--- config.mk ---
export PLATFORM = ihp-sg13g2
export DESIGN_NAME = dcnn_s1_chain_psum_acc_flat
export DESIGN_NICKNAME = d
export VERILOG_FILES = /design/src/rtl/dcnn_s1_chain_psum_acc_pkg.sv /design/src/rtl/dcnn_s1_chain_psum_acc_if.sv /design/src/rtl/dcnn_s1_chain_psum_acc_fifo.sv /design/src/rtl/dcnn_s1_chain_psum_acc.sv /design/src/flat_wrapper.sv
export SDC_FILE = /design/constraint.sdc
export NUM_CORES = 2
export LEC_CHECK = 0
export BUFFER_PORTS_ARGS = -buffer_cell sg13g2_buf_1
export CAP_MARGIN = 20
export CORE_MARGIN = 25
export CORE_UTILIZATION = 45
export DETAILED_ROUTE_END_ITERATION = 10
export GPL_ROUTABILITY_DRIVEN = 1
export GPL_TIMING_DRIVEN = 0
export SKIP_LAST_GASP = 1
export SLEW_MARGIN = 20
export SYNTH_ARGS = -nofsm -noshare
export SYNTH_HDL_FRONTEND = slang
export SYNTH_MEMORY_MAX_BITS = 65536
export SYNTH_SLANG_ARGS = --single-unit
--- constraint.sdc ---
create_clock -name clk -period 8.7 [get_ports clk]
set_input_delay 0.87 -clock clk [delete_from_list [all_inputs] [get_ports clk]]
set_output_delay 0.87 -clock clk [all_outputs]
set_load 0.03 [all_outputs]
--- src/rtl/dcnn_s1_chain_psum_acc_pkg.sv ---
// Shared types and saturating add for the 1-D conv chain psum accumulator.
package dcnn_s1_pkg;

  localparam int DW = 16;

  typedef logic signed [DW-1:0] psum_t;

  typedef enum logic [1:0] {IDLE, ACC, DRAIN, DONE} acc_state_e;

  localparam psum_t PSUM_MAX = psum_t'({1'b0, {(DW-1){1'b1}}});
  localparam psum_t PSUM_MIN = psum_t'({1'b1, {(DW-1){1'b0}}});

  // One guard bit is enough: the sum of two DW-bit values fits in DW+1.
  function automatic psum_t sat_add(psum_t a, psum_t b);
    logic signed [DW:0] s;
    s = {a[DW-1], a} + {b[DW-1], b};
    if (s[DW] != s[DW-1]) return s[DW] ? PSUM_MIN : PSUM_MAX;
    return s[DW-1:0];
  endfunction

endpackage

--- src/rtl/dcnn_s1_chain_psum_acc_if.sv ---
// Psum input stream and pixel output stream of the chain accumulator.
interface dcnn_s1_chain_psum_acc_if #(parameter int DW = 16);
  logic signed [DW-1:0] y_in;
  logic                 y_in_vld;
  logic signed [DW-1:0] out_data;
  logic                 out_vld;
  logic                 out_rdy;

  modport master (output y_in, y_in_vld, out_rdy, input out_data, out_vld);
  modport slave  (input y_in, y_in_vld, out_rdy, output out_data, out_vld);
endinterface

--- src/rtl/dcnn_s1_chain_psum_acc_fifo.sv ---
// Small synchronous FIFO; head is read straight from the storage flops.
module dcnn_s1_psum_fifo #(
  parameter int DW    = 16,
  parameter int DEPTH = 4,
  localparam int AW   = $clog2(DEPTH),
  localparam int CW   = AW + 1
) (
  input  logic                 clk,
  input  logic                 rst,
  input  logic                 push,
  input  logic signed [DW-1:0] din,
  input  logic                 pop,
  output logic signed [DW-1:0] dout,
  output logic                 full,
  output logic                 empty,
  output logic [CW-1:0]        count
);

  logic signed [DW-1:0] mem_q [DEPTH];
  logic [AW-1:0] wr_ptr_q, wr_ptr_d, rd_ptr_q, rd_ptr_d;
  logic [CW-1:0] count_q, count_d;
  logic          push_ok, pop_ok;

  always_comb begin
    empty    = (count_q == '0);
    full     = (count_q == CW'(DEPTH));
    pop_ok   = pop & ~empty;
    // A push into a full FIFO is still taken when a pop frees a slot this cycle.
    push_ok  = push & (~full | pop_ok);
    wr_ptr_d = push_ok ? wr_ptr_q + AW'(1) : wr_ptr_q;
    rd_ptr_d = pop_ok  ? rd_ptr_q + AW'(1) : rd_ptr_q;
    count_d  = count_q + CW'(push_ok) - CW'(pop_ok);
    dout     = empty ? '0 : mem_q[rd_ptr_q];
    count    = count_q;
  end

  always_ff @(posedge clk) begin
    if (rst) begin
      wr_ptr_q <= '0;
      rd_ptr_q <= '0;
      count_q  <= '0;
    end else begin
      wr_ptr_q <= wr_ptr_d;
      rd_ptr_q <= rd_ptr_d;
      count_q  <= count_d;
    end
  end

  always_ff @(posedge clk) begin
    if (push_ok) mem_q[wr_ptr_q] <= din;
  end

endmodule

--- src/rtl/dcnn_s1_chain_psum_acc.sv ---
// Accumulates chain psums across channel passes; final pass feeds an output FIFO.
// Optional macro DCNN_PSUM_RELU_EN clamps negative final-pass results to zero.
module dcnn_s1_chain_psum_acc
  import dcnn_s1_pkg::*;
#(
  parameter int DW         = dcnn_s1_pkg::DW,
  parameter int M_BITS     = 10,
  parameter int DEPTH      = 256,
  parameter int FIFO_DEPTH = 4
) (
  input  logic              clk,
  input  logic              rst,
  input  logic              start,
  input  logic [M_BITS-1:0] cfg_row_len,
  input  logic [M_BITS-1:0] cfg_ch_num,
  dcnn_s1_chain_psum_acc_if.slave bus,
  output logic              busy,
  output logic              done,
  output logic              ovf_err
);

  localparam int AW = $clog2(DEPTH);
  localparam int CW = $clog2(FIFO_DEPTH) + 1;

  acc_state_e        state_q, state_d;
  logic [M_BITS-1:0] col_cnt_q, col_cnt_d, ch_cnt_q, ch_cnt_d;
  logic [M_BITS-1:0] row_len_q, row_len_d, ch_num_q, ch_num_d;
  logic              ovf_q, ovf_d;

  psum_t row_q [DEPTH];
  psum_t entry, acc_res, fin_res;
  logic  take, last_pass, last_col, push, pop;
  logic  fifo_full, fifo_empty;
  logic [CW-1:0] fifo_cnt;

  always_comb begin
    state_d   = state_q;
    col_cnt_d = col_cnt_q;
    ch_cnt_d  = ch_cnt_q;
    row_len_d = row_len_q;
    ch_num_d  = ch_num_q;
    ovf_d     = ovf_q;

    entry     = row_q[col_cnt_q[AW-1:0]];
    last_pass = (ch_cnt_q == ch_num_q - M_BITS'(1));
    last_col  = (col_cnt_q == row_len_q - M_BITS'(1));
    take      = (state_q == ACC) & bus.y_in_vld;
    acc_res   = (ch_cnt_q == '0) ? bus.y_in : sat_add(entry, bus.y_in);
`ifdef DCNN_PSUM_RELU_EN
    fin_res   = acc_res[DW-1] ? '0 : acc_res;
`else
    fin_res   = acc_res;
`endif
    pop       = bus.out_vld & bus.out_rdy;
    push      = take & last_pass;
    if (push & fifo_full & ~pop) ovf_d = 1'b1;

    case (state_q)
      IDLE: if (start) begin
        state_d   = ACC;
        row_len_d = (cfg_row_len == '0) ? M_BITS'(1) : cfg_row_len;
        ch_num_d  = (cfg_ch_num == '0)  ? M_BITS'(1) : cfg_ch_num;
        col_cnt_d = '0;
        ch_cnt_d  = '0;
        ovf_d     = 1'b0;
      end
      ACC: if (take) begin
        if (last_col) begin
          col_cnt_d = '0;
          ch_cnt_d  = ch_cnt_q + M_BITS'(1);
          if (last_pass) state_d = DRAIN;
        end else begin
          col_cnt_d = col_cnt_q + M_BITS'(1);
        end
      end
      DRAIN: if (fifo_cnt == '0) state_d = DONE;
      DONE:  state_d = IDLE;
      default: state_d = IDLE;
    endcase

    busy    = (state_q == ACC) | (state_q == DRAIN);
    done    = (state_q == DONE);
    ovf_err = ovf_q;
  end

  always_ff @(posedge clk) begin
    if (rst) begin
      state_q   <= IDLE;
      col_cnt_q <= '0;
      ch_cnt_q  <= '0;
      row_len_q <= M_BITS'(1);
      ch_num_q  <= M_BITS'(1);
      ovf_q     <= 1'b0;
    end else begin
      state_q   <= state_d;
      col_cnt_q <= col_cnt_d;
      ch_cnt_q  <= ch_cnt_d;
      row_len_q <= row_len_d;
      ch_num_q  <= ch_num_d;
      ovf_q     <= ovf_d;
    end
  end

  // Row buffer is never reset: pass 0 overwrites every column it reads later.
  always_ff @(posedge clk) begin
    if (take) row_q[col_cnt_q[AW-1:0]] <= acc_res;
  end

  dcnn_s1_psum_fifo #(.DW(DW), .DEPTH(FIFO_DEPTH)) u_fifo (
    .clk   (clk),
    .rst   (rst),
    .push  (push),
    .din   (fin_res),
    .pop   (pop),
    .dout  (bus.out_data),
    .full  (fifo_full),
    .empty (fifo_empty),
    .count (fifo_cnt)
  );

  assign bus.out_vld = ~fifo_empty;

endmodule

--- src/flat_wrapper.sv ---
// flat-port wrapper written by rule: the top's interface ports become plain ports
module dcnn_s1_chain_psum_acc_flat import dcnn_s1_pkg::*;
#(
  parameter int DW         = dcnn_s1_pkg::DW,
  parameter int M_BITS     = 10,
  parameter int DEPTH      = 256,
  parameter int FIFO_DEPTH = 4
)
  (clk, rst, start, cfg_row_len, cfg_ch_num, busy, done, ovf_err, bus_y_in, bus_y_in_vld, bus_out_rdy, bus_out_data, bus_out_vld);
  dcnn_s1_chain_psum_acc_if #(.DW(DW)) bus_i ();
  input  logic clk;
  input  logic rst;
  input  logic start;
  input  logic [M_BITS-1:0] cfg_row_len;
  input  logic [M_BITS-1:0] cfg_ch_num;
  output logic busy;
  output logic done;
  output logic ovf_err;
  input wire logic [$bits(bus_i.y_in)-1:0] bus_y_in;
  input wire logic [$bits(bus_i.y_in_vld)-1:0] bus_y_in_vld;
  input wire logic [$bits(bus_i.out_rdy)-1:0] bus_out_rdy;
  output wire logic [$bits(bus_i.out_data)-1:0] bus_out_data;
  output wire logic [$bits(bus_i.out_vld)-1:0] bus_out_vld;
  assign bus_i.y_in = bus_y_in;
  assign bus_i.y_in_vld = bus_y_in_vld;
  assign bus_i.out_rdy = bus_out_rdy;
  assign bus_out_data = bus_i.out_data;
  assign bus_out_vld = bus_i.out_vld;
  dcnn_s1_chain_psum_acc #(.DW(DW), .M_BITS(M_BITS), .DEPTH(DEPTH), .FIFO_DEPTH(FIFO_DEPTH)) u_core (.clk(clk), .rst(rst), .start(start), .cfg_row_len(cfg_row_len), .cfg_ch_num(cfg_ch_num), .bus(bus_i), .busy(busy), .done(done), .ovf_err(ovf_err));
endmodule
# Word-level counts from Yosys, hierarchy flattened
# Memories as Yosys holds them, arrays and structs flattened. A register that Yosys moved wholly into a read port is not among the register bits.
# Cells that the tools add are included.
[totals] output_inout_bits=20 ram_bits=4160 memories=2 wordCells=86 regBits=50 input_bits=41
[op_classes] n_reduce_logical=10 add_sub_neg=9 n_eq_ne=12 bitwise_logic=12 mux=32
[mem_list] memory="u_core.row_q" depth=256 word_bits=16 read_ports=1 rd_ports_with_merged_regs=1 write_ports=1 line="dcnn_s1_chain_psum_acc.sv:30" text="psum_t row_q [DEPTH];"
[mem_list] memory="u_core.u_fifo.mem_q" depth=4 word_bits=16 read_ports=1 rd_ports_with_merged_regs=1 write_ports=1 line="dcnn_s1_chain_psum_acc_fifo.sv:19" text="logic signed [DW-1:0] mem_q [DEPTH];"
[op_table] op="$mux 16" n=5
[op_table] op="$mux 10" n=7
[op_table] op="$pmux 10 s2" n=2
[op_table] op="$logic_not 10->1" n=3
[op_table] op="$add 10x1->10 const B" n=2
[op_table] op="$eq 10x10->1" n=2
[op_table] op="$sub 10x1->10 const B" n=2
[op_table] op="$add 16x16->17" n=1
[op_table] op="$mux 8" n=2
[op_table] op="$mux 2" n=7
[op_table] op="$mux 1" n=8
[op_table] op="$ne 2x1->1 const B" n=4
[op_table] op="$pmux 2 s4" n=1
[op_table] op="$and 1x1->1" n=7
[op_table] op="$reduce_and 5->1" n=1
[op_table] op="$add 2x1->2 const B" n=2
[op_table] op="$eq 2x2->1 const B" n=2
[op_table] op="$reduce_and 4->1" n=1
[op_table] op="$add 3x1->3" n=1
[op_table] op="$eq 3x3->1 const B" n=1
[op_table] op="$logic_not 3->1" n=1
[op_table] op="$not 1->1" n=3
[op_table] op="$reduce_and 3->1" n=1
[op_table] op="$sub 3x1->3" n=1
[op_table] op="other kinds (7)" n=8

# Logic depth before layout (Yosys ltp)
[depth] word_depth=8 depth_mapped=31 mapped_depth_nobuf=16

# Hierarchy
# Synthesis repeated with hierarchy kept, for this count alone.
[hier_totals] hier_cells=17315 hier_area_um2=372779.1
[by_module_without_submodules] mod="dcnn_s1_chain_psum_acc" area_per_inst_um2=366615.6 n_inst=1 cells_each=17090 seq_area_each_um2=203156.6
[by_module_without_submodules] mod="dcnn_s1_psum_fifo" area_per_inst_um2=6163.5 n_inst=1 cells_each=225 seq_area_each_um2=3576.2

# Least setup slack after synthesis
# Ideal clock, no wire load.
[synth_path] path_type="flip-flop to flip-flop" startpoint="register with a tool-made name" endpoint="memory u_core.row_q[58][8] (netlist name)" setup_time_ns=0.124 synth_period_minus_slack_ns=3.457 stages_incl_launch_ff=29 t_required_ns=8.576 path_slack_ns=5.243 t_arrival_ns=3.333 n_path_buf=18 cell_sequence="dfrbpq_1 > buf_16 > buf_16 > buf_8 > buf_16 > buf_16 > buf_8 > buf_16 > buf_8 > buf_8 > buf_4 > buf_4 > mux4_1 > mux4_1 > mux4_1 > mux4_1 > buf_2 > nand2_1 > a221oi_1 > nor4_2 > buf_8 > o21ai_1 > buf_4 > a221oi_1 > buf_4 > buf_16 > buf_16 > buf_16 > o21ai_1"
[synth_lines] element="end: declaration" line="dcnn_s1_chain_psum_acc.sv:30"

==> flow_summary_export.csv <==
group,metric,value,unit
finish,nFillCells,45000,
global_routing,grt.total_usage,22.9,%
global_routing,first_global_vias,177000,
yosys,synth_area_leader_cell,"dfrbpq_1",
power,switching_share,23.1,%
setup_path,cp_slowest_stage_delay,630,ps
floorplanning,row_count,245,
finish,multi_input_area,0.143,mm2
finish,drive_gt1_share,8.30,%
floorplanning,initial_core_util,45.2,%
setup_path,crit_arrival,9260,ps
place,io_buffer_count,46,
floorplanning,core_area,0.860,mm2
sta,max_freq,0.113,GHz
job,drv_cap,0,
route,first_pass_iters,8,
yosys,synth_area,0.388,mm2
route,wire_per_inst,66.4,um
outcome,status,"complete, but fails checks",
yosys,synth_most_common_cell,"dfrbpq_1",
setup_path,cp_max_fo,8,
power,combPwrFrac,16.0,%
clock_tree,ctsLongestPathBuffers,5,
yosys,synth_ff_type,"dfrbpq_1",
place,dp_hpwl,1480000,um
floorplanning,tap_cells,0,
yosys,synth_top_area_share,53.3,%
route,vias,203000,
clock_tree,path_clk_slew,30,ps
global_routing,grt_pass1_wl,2190000,um
finish,final_area,0.472,mm2
place,gp_congestion,0.673,
route,wl,1780000,um
yosys,syn-mean-instance-area,19.7,um2
hold_path,hold_path_class,"reg -> reg",
clock_tree,clk_latency,610,ps
power,power_density,113,mW/mm2
floorplanning,boundaryPins,61,
clock_tree,clock_sinks,4220,
sta,clock_skew,33.0,ps
global_routing,metal4_usage,9.95,%
setup_path,slowest_stage,"buf_1",
global_routing,grt.overflow.total,0,
route,drc,0,
place,placed_cells,25900,
global_routing,grt_max_degree,17,
route,drt_iter0_markers,32500,
outcome,violations,"max-fanout violations, negative setup slack",
setup_path,critPathKind,"reg -> reg",
global_routing,gr-usage-metal3,36.8,%
finish,final_nets,26600,
yosys,yosysUniqueCellTypes,43,
yosys,ys_seq_area_share,53.3,%
power,pwr-share-seq,48.3,%
yosys,synth_commonest_cells,"dfrbpq_1 (4220), nand2_1 (3080), o21ai_1 (2723)",
finish,syn2layout_area_growth,21.5,%
sta,relSlewSlack,22.3,%
sta,finalHoldViolCount,0,
sta,post-route-min-period,8820,ps
power,p_total,53.5,mW
power,peakVddDrop,0.00611,V
yosys,yosys-top-cells-area,"dfrbpq_1 (53%), mux4_1 (10%), o21ai_1 (6.4%)",
hold_path,worstHoldStart,"u_core.row_q[30][2]",
sta,finalCritPeriodShare,101,%
place,dpl_cell_area,0.437,mm2
power,power_switching,12.3,mW
clock_tree,htree_levels,7,
sta,finalSetupViolCount,61,
finish,instances_no_fill,26800,
power,p_int,41.1,mW
yosys,synthCells,19700,
global_routing,grtUsagemetal2,42.5,%
global_routing,antenna_found_initial,118,
setup_path,startpoint_type,"flop",
floorplanning,dieWidth,979,um
power,power.leakage,27500,nW
floorplanning,die_area,0.958,mm2
sta,hold_slack,279,ps
global_routing,top_usage_layer,"Metal2",
setup_path,cp.required,9140,ps
clock_tree,cts_buffers,725,
power,pwr-share-clk,35.7,%
yosys,yosysWarnings,1,
clock_tree,cts_root_buf,"buf_16",
sta,finalWorstSetupSlack,-119,ps
setup_path,crit_path_end_kind,"flop",
sta,worstMarginPinSlew,1950,ps
route,vias_per_cell,7.57,
sta,fanout_violations,23,
route,postRouteAntennaNets,0,
sta,drv_slew,0,
finish,seqCellArea,0.207,mm2
floorplanning,die_h,979,um
yosys,ys_seq_elements,4220,
clock_tree,cts_tree,"done",
-- state kept, by name (all words and copies together), names as in the netlist, named ones only --
name,flops
u_core.u_fifo.count,3
u_core.state_q,2
u_core.row_q,4096
u_core.ch_num_q,10
u_core.ch_cnt_q,10
u_core.ovf_err,1
u_core.u_fifo.wr_ptr_q,2
u_core.u_fifo.rd_ptr_q,2
u_core.row_len_q,10
u_core.u_fifo.mem_q,64
u_core.col_cnt_q,10
-- final cells by class --
type	count	share of cell area, %
Multi-Input combinational cell	12000	30.3
Tie cell	4220	6.49
Inverter	1084	1.25
Timing Repair Buffer	1957	3.89
Sequential cell	4220	43.8
Buffer	2329	6.93
Antenna cell	170	0.196
Clock buffer	742	7.13
Clock inverter	1	0.00115
-- worst paths after layout --
check	end	slack (ps)	depth (start not counted)
worst max-delay path	u_core.row_q[108][9]	-120	34
worst max register to register	u_core.row_q[108][9]	-120	34
worst min register to register	u_core.row_q[30][2]	280	2
worst min-delay path	u_core.row_q[30][2]	280	2
-- through the flow --
stage | setup WS [ps] | util (%) | TNS (ps)
after global placement | 1570 | 48.8 | 0
after CTS | -40.0 | 54.8 | -40.0
final | -119 | 54.9 | -2130
after detailed placement | -5720 | 50.8 | -
after floorplan | 5240 | - | 0
after global routing | -33.4 | 54.8 | -230
-- cell families after synthesis --
kind of cell / Yosys count / share of synthesized area, %
and+or+nand+nor: 5943 / 12.1
AOI/OAI and AO/OA: 4224 / 10.6
DFF: 4220 / 53.3
buffers and inverters: 3414 / 9.94
muxes: 1838 / 14.0
xor gates and xnor gates: 39 / 0.146
other: 1 / 0.00187
-- metal layers --
| metal | vias to the layer above | share of wire, % | routed length [um] |
|---|---|---|---|
| Metal3 | 18900 | 43 | 766000 |
| Metal2 | 97200 | 34 | 607000 |
| Metal1 | 83000 | - | - |
| Metal5 | - | 5.1 | 90000 |
| Metal4 | 3407 | 18 | 314000 |
-- cells in the final DEF, fill, tap and decap left out, types with 5 or more instances in the layout --
cell type | Yosys | final
nand2b_1 | 91 | 91
buf_8 | 574 | 815
a221oi_1 | 69 | 69
nor2_1 | 1005 | 1004
nand3b_1 | 12 | 12
buf_4 | 320 | 343
mux2_1 | 792 | 792
inv_1 | 1080 | 1081
and2_1 | 67 | 67
antennanp | 0 | 170
or2_1 | 23 | 23
o21ai_1 | 2723 | 2723
nand4_1 | 41 | 41
or4_1 | 24 | 24
tiehi | 1 | 4220
nor2b_1 | 71 | 71
or3_1 | 6 | 6
nor3_2 | 6 | 6
a22oi_1 | 1269 | 1269
a21o_1 | 17 | 17
xnor2_1 | 22 | 22
dfrbpq_1 | 4220 | 4220
nand3_1 | 852 | 852
nand2_1 | 3080 | 3080
nor4_2 | 4 | 5
mux4_1 | 1046 | 1046
buf_2 | 127 | 168
and4_1 | 8 | 8
buf_1 | 1208 | 2860
and3_1 | 11 | 11
xor2_1 | 17 | 17
nand2_2 | 6 | 6
nor3_1 | 585 | 585
a21oi_1 | 143 | 141
nor4_1 | 39 | 38
buf_16 | 101 | 842
nor2_2 | 6 | 7
-- critical path, delay by kind of cell (launching register included) --
family | cells | cell delay, ps
AO/OA/AOI/OAI | 7 | 1430
buffers and inverters | 22 | 6080
flip-flops | 1 | 180
multiplexers | 1 | 210
AND/OR/NAND/NOR | 4 | 580
-- power by group through the flow --
stage          Sequential [mW]  Clock, mW  Combinational (mW)
2_1_floorplan             26.0          0                4.44
3_3_place_gp              26.1          0                7.21
3_5_place_dp              26.1          0                8.14
4_1_cts                   25.9       18.7                8.16
5_1_grt                   25.9       19.4                8.61
6_report                  25.9       19.1                8.56
-- what timing repair did --
item                                    in CTS  in global routing
resized for setup                          100                  8
gates cloned                                 0                  0
setup buffers                                5                  0
hold buffers                                 0                  0
endpoints found under the setup margin    4160                494
pin swaps                                    5                  0
(Power assumes the default switching activity.)
